**config.mk**
```make
export PLATFORM = ihp-sg13g2
export DESIGN_NAME = rr_burst_scheduler
export DESIGN_NICKNAME = d
export VERILOG_FILES = /design/src/rtl/sched_pkg.sv /design/src/rtl/rr_pick.sv /design/src/rtl/rr_burst_scheduler.sv
export SDC_FILE = /design/constraint.sdc
export NUM_CORES = 1
export LEC_CHECK = 0
export BUFFER_PORTS_ARGS = -buffer_cell sg13g2_buf_1
export CAP_MARGIN = 15
export CORE_MARGIN = 20
export CORE_UTILIZATION = 54
export DETAILED_ROUTE_END_ITERATION = 8
export GPL_TIMING_DRIVEN = 0
export PLACE_DENSITY = 0.83
export SYNTH_ARGS = -nofsm -noshare
export SYNTH_HDL_FRONTEND = slang
export SYNTH_SLANG_ARGS = --single-unit
```
**constraint.sdc**
```tcl
create_clock -name clk -period 1.7 [get_ports clk]
set_input_delay 0.34 -clock clk [delete_from_list [all_inputs] [get_ports clk]]
set_output_delay 0.34 -clock clk [all_outputs]
set_load 0.05 [all_outputs]
```
**src/rtl/sched_pkg.sv**
```systemverilog
// Shared types and helpers for the round-robin burst scheduler.
// Holds the FSM state encoding and the one-hot to binary index conversion.
package sched_pkg;

    localparam int DEF_NUM_REQS = 5;
    localparam int DEF_LEN_W    = 4;

    typedef enum logic {
        IDLE,
        BURST
    } state_t;

    // Inputs wider than a vector's own width are zero-extended by the caller.
    function automatic int unsigned onehot_to_idx(input logic [31:0] oh);
        int unsigned idx;
        idx = 0;
        for (int unsigned i = 0; i < 32; i++) begin
            if (oh[i]) idx = idx | i;
        end
        return idx;
    endfunction

endpackage

```
**src/rtl/rr_pick.sv**
```systemverilog
// Combinational circular priority picker: first eligible bit at or above the
// one-hot pointer, wrapping around to bit 0.
module rr_pick #(
    parameter int N = 5
) (
    input  logic [N-1:0] eligible,
    input  logic [N-1:0] ptr,
    output logic [N-1:0] winner,
    output logic         valid
);

    logic [2*N-1:0] req2;
    logic [2*N-1:0] masked;
    logic [2*N-1:0] first;

    // The doubled request vector lets a plain lowest-set-bit search handle the
    // wrap: the lower copy is masked below the pointer, the upper copy is not.
    always_comb begin
        req2   = {eligible, eligible};
        masked = req2 & ~({{N{1'b0}}, ptr} - (2*N)'(1));
        first  = masked & (~masked + (2*N)'(1));
        winner = first[N-1:0] | first[2*N-1:N];
        valid  = |eligible;
    end

endmodule

```
**src/rtl/rr_burst_scheduler.sv**
```systemverilog
// Shares one burst resource among NUM_REQS requesters: round-robin owner
// selection, grant held for the whole burst, zero-bubble handoff on completion.
module rr_burst_scheduler
    import sched_pkg::*;
#(
    parameter int NUM_REQS = DEF_NUM_REQS,
    parameter int LEN_W    = DEF_LEN_W,
    localparam int IDX_W   = $clog2(NUM_REQS)
) (
    input  logic                      clk,
    input  logic                      reset,
    input  logic [NUM_REQS-1:0]       reqs,
    input  logic [NUM_REQS*LEN_W-1:0] req_len,
    input  logic                      res_ready,
    output logic [NUM_REQS-1:0]       grants,
    output logic [IDX_W-1:0]          owner_idx,
    output logic                      res_valid,
    output logic [LEN_W-1:0]          beat_cnt,
    output logic                      last,
    output logic [NUM_REQS-1:0]       done
);

    state_t                state_q, state_d;
    logic [NUM_REQS-1:0]   grants_q, grants_d;
    logic [IDX_W-1:0]      owner_idx_q, owner_idx_d;
    logic [LEN_W-1:0]      len_q, len_d;
    logic [LEN_W-1:0]      beat_cnt_q, beat_cnt_d;
    logic [NUM_REQS-1:0]   ptr_q, ptr_d;

    logic [NUM_REQS-1:0]   eligible;
    logic [NUM_REQS-1:0]   winner;
    logic                  pick_valid;
    logic [IDX_W-1:0]      win_idx;
    logic                  finish;
    logic                  load;

    rr_pick #(
        .N (NUM_REQS)
    ) u_pick (
        .eligible (eligible),
        .ptr      (ptr_q),
        .winner   (winner),
        .valid    (pick_valid)
    );

    always_ff @(posedge clk) begin
        if (reset) begin
            state_q     <= IDLE;
            grants_q    <= '0;
            owner_idx_q <= '0;
            len_q       <= '0;
            beat_cnt_q  <= '0;
            ptr_q       <= NUM_REQS'(1);
        end else begin
            state_q     <= state_d;
            grants_q    <= grants_d;
            owner_idx_q <= owner_idx_d;
            len_q       <= len_d;
            beat_cnt_q  <= beat_cnt_d;
            ptr_q       <= ptr_d;
        end
    end

    // Output / arbitration-input decode from registered state.
    always_comb begin
        last     = (state_q == BURST) && (beat_cnt_q == len_q);
        finish   = last && res_ready;
        done     = finish ? grants_q : '0;
        // The finishing owner is masked so a held request cannot be re-granted
        // back-to-back to itself.
        eligible = '0;
        if (state_q == IDLE) eligible = reqs;
        else if (finish)     eligible = reqs & ~grants_q;
        load     = pick_valid && ((state_q == IDLE) || finish);
        win_idx  = IDX_W'(onehot_to_idx(32'(winner)));
    end

    always_comb begin
        state_d     = state_q;
        grants_d    = grants_q;
        owner_idx_d = owner_idx_q;
        len_d       = len_q;
        beat_cnt_d  = beat_cnt_q;
        ptr_d       = ptr_q;
        if (load) begin
            state_d     = BURST;
            grants_d    = winner;
            owner_idx_d = win_idx;
            len_d       = req_len[int'(win_idx)*LEN_W +: LEN_W];
            beat_cnt_d  = '0;
            ptr_d       = {winner[NUM_REQS-2:0], winner[NUM_REQS-1]};
        end else if (finish) begin
            state_d     = IDLE;
            grants_d    = '0;
            owner_idx_d = '0;
            len_d       = '0;
            beat_cnt_d  = '0;
        end else if ((state_q == BURST) && res_ready) begin
            beat_cnt_d  = beat_cnt_q + LEN_W'(1);
        end
    end

    assign grants    = grants_q;
    assign owner_idx = owner_idx_q;
    assign res_valid = (state_q == BURST);
    assign beat_cnt  = beat_cnt_q;

endmodule

```
## After elaboration in Yosys (flattened, before gate mapping)

Cells that the tools add are included.

| word-level totals | value |
|---|---|
| bits in registers | 22 |
| logic and storage cells | 42 |
| input port bits | 28 |
| output and inout bits | 19 |

| cells by class | value |
|---|---|
| equal/unequal tests | 1 |
| bitwise logic cells | 8 |
| muxes and demuxes | 15 |
| reduce and logical (&&, ||, !) cells | 8 |
| $add $sub $neg | 3 |
| shifts and indexed selects | 1 |

Operators by type and width:

| cell | count |
|---|---|
| $mux W5 | 5 |
| $and A10 B10 Y10 | 2 |
| $not A10 Y10 | 2 |
| $shiftx A20 B6 Y4 | 1 |
| $add A10 B1 Y10 const B | 1 |
| $mux W3 | 3 |
| $mux W4 | 2 |
| $sub A5 B1 Y6 const B | 1 |
| $and A5 B5 Y5 | 1 |
| $not A5 Y5 | 1 |
| $or A5 B5 Y5 | 1 |
| $reduce_or A5 Y1 | 1 |
| $add A4 B1 Y4 const B | 1 |
| $eq A4 B4 Y1 | 1 |
| $logic_and A1 B1 Y1 | 4 |
| $mux W2 | 2 |
| $mux W1 | 3 |
| $reduce_or A3 Y1 | 1 |
| $reduce_bool A2 Y1 | 1 |
| $logic_or A1 B1 Y1 | 1 |
| $not A1 Y1 | 1 |

## Logic depth before layout (Yosys ltp)

Gate-level depths: netlist of the first run.

| logic depth | value |
|---|---|
| depth after elaboration | 16 |
| mapped depth | 10 |
| mapped depth without buffers | 8 |

## By module

A second synthesis of the first run with hierarchy kept.

| unflattened totals | value |
|---|---|
| cells, all modules | 206 |
| area total of the unflattened synthesis | 2844.8 um^2 |

Modules (own cells, without submodules):

| module | sequential area each (um^2) | times used | area each (um^2) | cells each |
|---|---|---|---|---|
| rr_burst_scheduler | 1028.8 | 1 | 2324.1 | 151 |
| rr_pick | 0.0 | 1 | 520.7 | 55 |

## Worst setup path after synthesis of the first run

No wires, ideal clock.

| path | value |
|---|---|
| path kind | register -> register |
| from | register beat_cnt_q[0], in the netlist beat_cnt[0] |
| to | register len_q[0] |
| buffers on the path | 1 |
| setup slack | -21 ps |
| cell stages (with the launch flop) | 10 |
| setup time | 117 ps |
| arrival time | 1604 ps |
| period minus slack after synthesis | 1721 ps |
| required time | 1583 ps |
| path through | dfrbpq_1 xor2_1 nor4_2 nand4_1 and4_1 o21ai_1 buf_4 nand4_1 o21ai_1 a21o_1 |

| between the ends | value |
|---|---|
| cells in the longest elaborated chain, start to end | 16 |
| elaborated cells between the ends (all ways) | 20 |
| classes of those cells | add/sub: 1; eq/ne: 1; shift: 1; mux: 7; bitwise: 4; reduce/logical: 6 |

RTL lines:

| item | line | RTL |
|---|---|---|
| from (decl) | rr_burst_scheduler.sv:27 | `logic [LEN_W-1:0] beat_cnt_q, beat_cnt_d;` |
| from (signal assigned) | rr_burst_scheduler.sv:59 | `beat_cnt_q <= beat_cnt_d;` |
| $eq A4 B4 Y1 * | rr_burst_scheduler.sv:66 | `last = (state_q == BURST) && (beat_cnt_q == len_q);` |
| $logic_and A1 B1 Y1 * | rr_burst_scheduler.sv:66 |  |
| $logic_and A1 B1 Y1 * | rr_burst_scheduler.sv:67 | `finish = last && res_ready;` |
| $mux W5 | rr_burst_scheduler.sv:73 | `else if (finish) eligible = reqs & ~grants_q;` |
| $mux W5 | rr_burst_scheduler.sv:72 | `if (state_q == IDLE) eligible = reqs;` |
| $and A10 B10 Y10 | rr_pick.sv:20 | `masked = req2 & ~({{N{1'b0}}, ptr} - (2*N)'(1));` |
| $not A10 Y10 | rr_pick.sv:21 | `first = masked & (~masked + (2*N)'(1));` |
| $add A10 B1 Y10 | rr_pick.sv:21 |  |
| $and A10 B10 Y10 | rr_pick.sv:21 |  |
| $or A5 B5 Y5 | rr_pick.sv:22 | `winner = first[N-1:0] \| first[2*N-1:N];` |
| $mux W1 | sched_pkg.sv:18 | `if (oh[i]) idx = idx \| i;` |
| $mux W2 (2 in series) | sched_pkg.sv:18 |  |
| $mux W3 | sched_pkg.sv:18 |  |
| $shiftx A20 B6 Y4 | rr_burst_scheduler.sv:89 | `len_d = req_len[int'(win_idx)*LEN_W +: LEN_W];` |
| $mux W4 | rr_burst_scheduler.sv:85 | `if (load) begin` |
| to (signal assigned) | rr_burst_scheduler.sv:58 | `len_q <= len_d;` |
| to (decl) | rr_burst_scheduler.sv:26 | `logic [LEN_W-1:0] len_q, len_d;` |

Mark *: on every way between the ends. The rest lies on a longest branch, timed or not.
A chain may end at the register's enable or synchronous reset.

## Final worst setup path of the first run

| path | value |
|---|---|
| from | register beat_cnt_q[0], in the netlist beat_cnt[0] |
| to | register len_q[1] |

Same word-level chain as after synthesis.

==> results of run 1 <==
==> cell type report <==
type | count | share of cell area, %
clock inverter | 3 | 0.431
inverter | 25 | 3.74
timing repair buffer | 79 | 16.0
sequential | 21 | 27.3
multi-input combinational | 151 | 43.5
tie | 21 | 4.02
buffer | 8 | 3.02
clock buffer | 5 | 1.92
==> flip-flops by register name, indices dropped and copies added (netlist names) <==
| name | flops |
|---|---|
| grants | 5 |
| ptr_q | 5 |
| beat_cnt | 4 |
| len_q | 4 |
| owner_idx | 2 |
| res_valid | 1 |
==> kinds of logic after synthesis <==
logic type | Yosys count | synth area share [%]
and+or+nand+nor | 83 | 28.0
AOI/OAI and AO/OA | 54 | 19.8
buffers and inverters | 33 | 8.81
DFF | 21 | 35.4
xor gates and xnor gates | 10 | 5.00
muxes | 4 | 2.69
other | 1 | 0.250
==> per-layer routing <==
layer   share of wire [%]  wire length, um  vias to the layer above
Metal5               0.32               22                        -
Metal4                5.7              400                        2
Metal3                 47             3300                       67
Metal2                 46             3230                      806
Metal1                  -                -                      915
==> metrics by stage <==
stage	cells	setup TNS [ns]	instance area [um2]	power, W
2_1_floorplan	226	0	3050	0.00145
3_3_place_gp	271	-1.85	3380	0.00160
3_5_place_dp	276	-3.10	3410	0.00163
4_1_cts	296	0	3620	0.00194
5_1_grt	313	-0.265	3790	0.00215
6_report	313	0	3790	0.00203
==> power by group through the flow <==
stage               Clock [W]  Sequential, W  Combinational [W]
global route         0.000258       0.000884            0.00100
finish               0.000233       0.000875           0.000924
CTS                  0.000238       0.000874           0.000830
global placement            0       0.000878           0.000724
detailed placement          0       0.000883           0.000746
floorplan                   0       0.000921           0.000524
==> worst min-delay path by stage <==
stage                  from  cells past startpoint           end  slack [ns]
3_5_place_dp   owner_idx[0]                      1  owner_idx[0]        0.32
6_report       owner_idx[0]                      1  owner_idx[0]        0.32
2_1_floorplan      ptr_q[4]                      2      ptr_q[4]        0.32
3_3_place_gp   owner_idx[0]                      1  owner_idx[0]        0.30
5_1_grt        owner_idx[0]                      1  owner_idx[0]        0.35
4_1_cts        owner_idx[0]                      1  owner_idx[0]        0.33
==> what timing repair did <==
item | 4_1_cts | 5_1_grt
gates resized for setup | 3 | 16
setup buffers | 12 | 17
setup endpoints to repair | 17 | 13
pin swaps | 3 | 11
gates cloned | 0 | 0
==> layout by cell type, fill, tap and decap left out, types with 4 or more instances in the layout <==
| cell type | n |
|---|---|
| buf_1 | 68 |
| inv_1 | 27 |
| tiehi | 21 |
| nand2_1 | 19 |
| o21ai_1 | 17 |
| dfrbpq_1 | 17 |
| a21oi_1 | 16 |
| and2_1 | 15 |
| buf_2 | 12 |
| buf_4 | 10 |
| a21o_1 | 8 |
| a221oi_1 | 7 |
| xor2_1 | 6 |
| nand3_1 | 6 |
| nand4_1 | 6 |
| nor2b_1 | 5 |
| nor3_1 | 4 |
| nor2_2 | 4 |
| xnor2_1 | 4 |
| dfrbpq_2 | 4 |
==> worst max-delay path, delay by kind of cell, from the launching register on <==
kind	cells	cell delay [ns]
XOR/XNOR	1	0.10
flip-flops	1	0.20
AO/OA/AOI/OAI	4	0.38
AND/OR/NAND/NOR	3	0.39
buffers and inverters	5	0.48
==> metrics, run 1 <==
Worst-Margin Slew 0.228 ns; die area between 0.01 and 0.015 mm2; Syn-to-layout area delta 30.4%; CP Capture Point len_q[1]; H-tree depth 2; FF+latch area between 0.001 and 0.0015 mm2; Commonest cells post-synth inv_1, dfrbpq_1, nand2_1, a21oi_1, o21ai_1; grt Metal4 use less than 1%; routed wire length 6.96 mm; flops & latches, synth 21; Final Skew slightly below 0.004 ns; power per cell area roughly 540 mW/mm2; vias per cell 5.72; Worst setup SP type flop; CP dominant cell by count buf_1; Placement Rows 18; Slew headroom between 90% and 100%; layout cell share with drive strength beyond 1 16.0%; Combinational Power Share 45.5%; setup ws final around 0.032 ns; effective utilization at floorplan between 50% and 60%; RSZ-0062 raised after global routing true; CTS Buffer Depth 2; initial antenna violation count 0; CTS tree done; routability cong. between 0.5 and 0.6; largest net degree at the start of global routing 9; Max-Cap Viols 0; CP Class flop to flop; DR WL/cell roughly 22 um; crit path cell chain xor2_1, nor4_2, buf_1, buf_1, buf_1, a21o_2, a21oi_2, buf_2, nor2_2, nand4_1, buf_4, o21ai_1, a21o_1; Reg clk slew, reported paths 0.04 ns; clk root buf buf_4; gr usage total 7.75%; Fin Hold WS 0.322 ns; Syn Std Cell Area between 0.002 and 0.003 mm2; status finished clean; number of port buffers 45; number of synthesis warnings 1; Synth Flop Type dfrbpq_1; Worst path max stage delay 0.20 ns; Metal3 usage roughly 13%; fillers 229; WP data arrival between 1.5 and 2 ns; dpl hpwl between 5 and 6 mm; Metal2 Use GR 18.7%; first-pass detailed-route iteration total 5; Fmax approximately 600 MHz; Max Slew Vio Count 0; width of the die between 100 and 150 um; max-fanout violation count 0; Synth Area per Inst about 14 um2; GRT Residual Overflow 0; Pleak between 90 and 100 nW; first-pass GRT wire length about 11 mm; Psw between 0.0006 and 0.0007 W; most frequent cell after synthesis inv_1; worst reg2reg setup slack about 0.032 ns; Worst Path Required ~1.8 ns; Reg power frac between 40% and 50%; cells on worst reg2reg path 13; Final Setup Violations 0; Yosys cell types 38; Vias between 1500 and 2000; Synth area leader dfrbpq_1; Core Region about 0.0050 mm2; Tmin final 1.67 ns; I/O pins 47; worst r2r dst len_q[1]; Worst Setup SP beat_cnt[0]; vias in the first global route approximately 1700; Diodes inserted 0; Placement Setup Slack -0.317 ns; clock power share 11.5%; Crit Path Max Fanout 4; Clock Sinks 21; synthesized instance count a little over 200; Hold Vio Cnt, Final 0; Final nets 340; Hold-fix buffers, CTS 0; internal power around 0.0013 W; HP Class flop to flop; Post-DRT Antenna Nets 0; busiest grt layer Metal2; sequential cell area fraction in the yosys report a little over a third; reg-to-reg startpoint beat_cnt[0]; multi-input logic area about 0.0016 mm2; Tap Cells 0; utilization after layout between 70% and 80%; Worst-Skew Late Latency about 0.19 ns; dominant cells by area after synthesis dfrbpq_1, a21oi_1, o21ai_1, nand2_1, and2_1; Inserted Clock Buffers 5; Die Y-Extent between 100 and 150 um; maximum VDD drop around 4.5 mV; type of destination of the critical path flop; drt drc 0; slowest CP cell dfrbpq_2; Initial DRC Count 121; Synth top area share about 35%; sw frac about a third; final worst path period share between 90% and 100%
Power figures use the tool's default switching activity.
==> inputs of run 2 (changes only) <==
--- a/config.mk
+++ b/config.mk
@@ -6,12 +6,14 @@
 export NUM_CORES = 1
 export LEC_CHECK = 0
 export BUFFER_PORTS_ARGS = -buffer_cell sg13g2_buf_1
-export CAP_MARGIN = 15
+export CAP_MARGIN = 10
 export CORE_MARGIN = 20
-export CORE_UTILIZATION = 54
+export CORE_UTILIZATION = 56
+export CTS_BUF_LIST = sg13g2_buf_2
 export DETAILED_ROUTE_END_ITERATION = 8
 export GPL_TIMING_DRIVEN = 0
-export PLACE_DENSITY = 0.83
+export PLACE_DENSITY = 0.86
 export SYNTH_ARGS = -nofsm -noshare
 export SYNTH_HDL_FRONTEND = slang
 export SYNTH_SLANG_ARGS = --single-unit
+export TNS_END_PERCENT = 100
==> metrics, run 2 (synthesis results as in run 1) <==
RSZ-0062 raised after global routing true; I/O pins between 40 and 50; Worst-Skew Late Latency about 0.19 ns; Max Slew Vio Count 0; Core Region 0.00487 mm2; WP data arrival about 1.8 ns; Max-Cap Viols 0; Post-DRT Antenna Nets 0; Final nets around 330; HP Class flop to flop; number of port buffers 45; Worst setup SP type flop; GRT Residual Overflow 0; first-pass detailed-route iteration total 5; Vias 1758; first-pass GRT wire length between 10 and 15 mm; WL Metal2 3.22 mm; CTS Buffer Depth 2; Metal3 Routed Length 3.19 mm; effective utilization at floorplan between 50% and 60%; status finished with violations; Diodes inserted 0; Final Setup Violations 2; failing checks negative setup slack; Worst-Margin Slew roughly 0.24 ns; routed wl Metal4 about 450 um; Die Y-Extent roughly 110 um; Inserted Clock Buffers 5; Reg clk slew, reported paths ~0.07 ns; vias per cell approximately 5.7; Hold-fix buffers, CTS 0; gr usage total roughly 7.2%; fillers ~250; Final Skew ~0.0033 ns; setup ws final -0.0281 ns; Initial DRC Count 132; routability cong. approximately 0.6; clk root buf buf_2; Max Used Layer Metal4; vias in the first global route between 1500 and 2000; Placement Setup Slack -0.340 ns; CP Class flop to flop; type of destination of the critical path flop; Fin Hold WS 0.321 ns; layout cell share with drive strength beyond 1 15.4%; routed wire length about 7 mm; Pleak 89.3 nW; maximum VDD drop about 3.9 mV; Hold Vio Cnt, Final 0; Tap Cells 0; Power, Total between 0.0015 and 0.002 W; Clock Sinks 21; width of the die around 110 um; Fmax between 500 and 600 MHz; Worst Path Required ~1.8 ns; DR WL/cell between 20 and 25 um; die area about 0.013 mm2; largest net degree at the start of global routing 9; Placement Rows 18; H-tree depth 2; initial antenna violation count 0; CTS tree done; final worst path period share 102%; max-fanout violation count 0; Slew headroom around 90%; most frequent cells in the layout buf_1, inv_1, tiehi, nand2_1; dpl hpwl between 5 and 6 mm; drt drc 0; Syn-to-layout area delta 27.3%; power per cell area 521 mW/mm2; Tmin final 1.73 ns; Crit Path Max Fanout 8; utilization after layout 76.0%; most common cell after layout, fill and taps aside buf_1
[run 2: changes by cell type in the layout (fill, tap and decap cells not counted), sizes merged]
cell	change
buf	-7
[run 2: layout make-up]
cell class                      count  area [um2]  share of cell area [%]
Clock inverter                      3        16.3                   0.442
Clock buffer                        5        45.4                    1.23
Timing Repair Buffer               72         555                    15.0
Sequential cell                    21        1040                    28.0
Buffer                              8         114                    3.09
Multi-Input combinational cell    151        1640                    44.3
Tie cell                           21         152                    4.12
Inverter                           25         142                    3.83
[run 2: stage by stage]
step / TNS (ns) / cells / instance area (um2)
detailed placement: -2.75 / 276 / 3410
global route: -0.329 / 306 / 3700
finish: -0.0514 / 306 / 3700
global placement: -1.76 / 271 / 3380
CTS: 0 / 294 / 3570
floorplan: 0 / 226 / 3050
[run 2: worst paths after layout]
kind / from / to / slack (ns) / cells past startpoint
setup / recovery: ptr_q[0] / len_q[0] / -0.03 / 11
hold / removal: owner_idx[0] / owner_idx[0] / 0.32 / 1
setup reg to reg: ptr_q[0] / len_q[0] / -0.03 / 11
hold reg to reg: owner_idx[0] / owner_idx[0] / 0.32 / 1
[run 2: where the power goes]
| part | switching (W) | internal [W] | total, W |
|---|---|---|---|
| clock | 0.000114 | 0.0000645 | 0.000179 |
| sequential | 0.0000663 | 0.000805 | 0.000871 |
| combinational | 0.000499 | 0.000378 | 0.000877 |
| total | 0.000680 | 0.00125 | 0.00193 |
[run 2: critical path, cell delays in order (launching register included)]
cell and delay (ns):
dfrbpq_1 0.20, buf_8 0.08, buf_4 0.10, a21o_1 0.11, a221oi_1 0.22, nor3_2 0.09, nor4_1 0.17, o21ai_1 0.13
buf_4 0.12, mux2_2 0.14, o21ai_1 0.13, a21o_1 0.13
[run 2: per-layer routing]
metal / GRT usage, % / up-vias
Metal2: 18.0 / 776
Metal5: 0 / -
Metal4: 0.0390 / 0
Metal3: 11.7 / 84
Metal1: - / 898
[run 2: what timing repair did]
item                                    4_1_cts  5_1_grt
endpoints found under the setup margin       17       17
gates resized for setup                       3       15
cloned                                        0        0
pin swaps                                     4       19
endpoints found under the hold margin         0        0
setup buffers                                10       12
==> inputs of run 3 (changes only) <==
--- a/config.mk
+++ b/config.mk
@@ -8,11 +8,11 @@
 export BUFFER_PORTS_ARGS = -buffer_cell sg13g2_buf_1
 export CAP_MARGIN = 10
 export CORE_MARGIN = 20
-export CORE_UTILIZATION = 56
+export CORE_UTILIZATION = 60
 export CTS_BUF_LIST = sg13g2_buf_2
 export DETAILED_ROUTE_END_ITERATION = 8
 export GPL_TIMING_DRIVEN = 0
-export PLACE_DENSITY = 0.86
+export PLACE_DENSITY = 0.91
 export SYNTH_ARGS = -nofsm -noshare
 export SYNTH_HDL_FRONTEND = slang
 export SYNTH_SLANG_ARGS = --single-unit
==> constraint.sdc (replaced) <==
create_clock -name clk -period 2.23 [get_ports clk]
set_input_delay 0.446 -clock clk [delete_from_list [all_inputs] [get_ports clk]]
set_output_delay 0.446 -clock clk [all_outputs]
set_load 0.05 [all_outputs]
==> metrics, run 3 (synthesis results as in run 1) <==
Core Region 0.00444 mm2; maximum VDD drop 3.17 mV; clk root buf buf_2; max-fanout violation count 0; Max Slew Vio Count 0; Die Y-Extent 110 um; Slew headroom between 80% and 90%; Final Skew about 0.013 ns; die area between 0.01 and 0.015 mm2; reg-to-reg startpoint ptr_q[0]; Setup Buffers After CTS 0; Crit Path Max Fanout 8; sw frac 35.0%; Combinational Power Share a little over two fifths; routability cong. 0.595; Hold Vio Cnt, Final 0; internal power 0.000890 W; effective utilization at floorplan 65.4%; Tap Cells 0; CP Class flop to flop; routed wire length 6.28 mm; Fmax around 510 MHz; most common cell after layout, fill and taps aside buf_1; initial antenna violation count 0; status finished clean; largest net degree at the start of global routing 9; Final Setup Violations 0; Diodes inserted 0; H-tree depth 2; Psw between 0.0004 and 0.0005 W; first-pass detailed-route iteration total 4; type of destination of the critical path flop; Worst-Margin Slew 0.441 ns; Tmin final 1.95 ns; Placement Setup Slack between 0.1 and 0.15 ns; Max-Cap Viols 0; final std cells w/o fill between 200 and 300; power per cell area 394 mW/mm2; setup ws final ~0.28 ns; CTS tree done; Worst Setup SP ptr_q[0]; Initial DRC Count 110; CTS Buffer Depth 2; Worst setup SP type flop; clock power share around 10%; DR WL/cell 22.1 um; Placement Rows 17; most frequent cells in the layout buf_1, inv_1, dfrbpq_1, tiehi, nand2_1; first-pass GRT wire length 9.94 mm; Syn-to-layout area delta 19.6%; vias in the first global route 1652; Reg clk slew, reported paths about 0.08 ns; Clock Sinks 21; Worst Path Required 2.32 ns; dpl hpwl a little over 5 mm; vias per cell 5.70; gr usage total under 10%; Reg power frac between 40% and 50%; final worst path period share 87.6%; width of the die between 100 and 150 um; Power, Total about 0.0014 W; Vias between 1500 and 2000; placed instance count 276; Hold-fix buffers, CTS 0; Inserted Clock Buffers 5; Fin Setup TNS 0 ns; WP data arrival around 2.0 ns; HP Class flop to flop; drt drc 0; I/O pins between 40 and 50; layout cell share with drive strength beyond 1 just over 9%; number of port buffers 45; Post-DRT Antenna Nets 0; # resized after CTS 0; GRT Residual Overflow 0; Pleak 77.9 nW; Final nets between 300 and 400; Worst-Skew Late Latency 0.21 ns; worst hold start owner_idx[0]; RSZ-0062 raised after global routing false
-- run 3: metrics by stage --
| step | utilization (%) | instance area [um2] | hold WS, ns |
|---|---|---|---|
| after floorplan | - | 3050 | 0.323 |
| after global placement | 76.0 | 3380 | 0.305 |
| after detailed placement | 76.8 | 3410 | 0.305 |
| after CTS | 78.2 | 3470 | 0.325 |
| after global routing | 78.2 | 3470 | 0.338 |
| final | 78.2 | 3470 | 0.322 |
-- run 3: path summary, 6_finish.rpt --
path | endpoint | slack (ns) | depth (start not counted)
worst max-delay path | len_q[1] | 0.28 | 10
worst min-delay path | owner_idx[0] | 0.32 | 1
worst max register to register | len_q[1] | 0.28 | 10
worst min register to register | owner_idx[0] | 0.32 | 1
-- run 3: final cells by class --
type,count,area [um2]
multi-input cells,151,1610
flip-flops and latches,21,1030
fillers,207,967
repair buffers,50,363
tie cells,21,152
inverters,25,142
plain buffers,8,114
clock buffers,5,45.4
clock inverters,3,16.3
-- run 3: metal layers --
layer,up-vias,wire [um],global-route usage [%]
Metal1,856,-,-
Metal2,700,2790,16.9
Metal3,58,3080,12.8
Metal4,4,355,0.395
Metal5,-,49,0
-- run 3: power by group through the flow --
stage | logic (W) | clock network, W | registers, W
6_report | 0.000573 | 0.000136 | 0.000660
3_3_place_gp | 0.000548 | 0 | 0.000669
3_5_place_dp | 0.000567 | 0 | 0.000671
5_1_grt | 0.000624 | 0.000155 | 0.000665
2_1_floorplan | 0.000399 | 0 | 0.000702
4_1_cts | 0.000569 | 0.000140 | 0.000660
-- run 3: critical path: stages (launching register included) --
cell      delay, ns
dfrbpq_1       0.20
buf_8          0.08
buf_1          0.16
a21o_1         0.14
a221oi_1       0.17
nor3_1         0.11
or3_1          0.19
a221oi_1       0.39
nand2b_1       0.20
o21ai_1        0.07
a21o_1         0.12
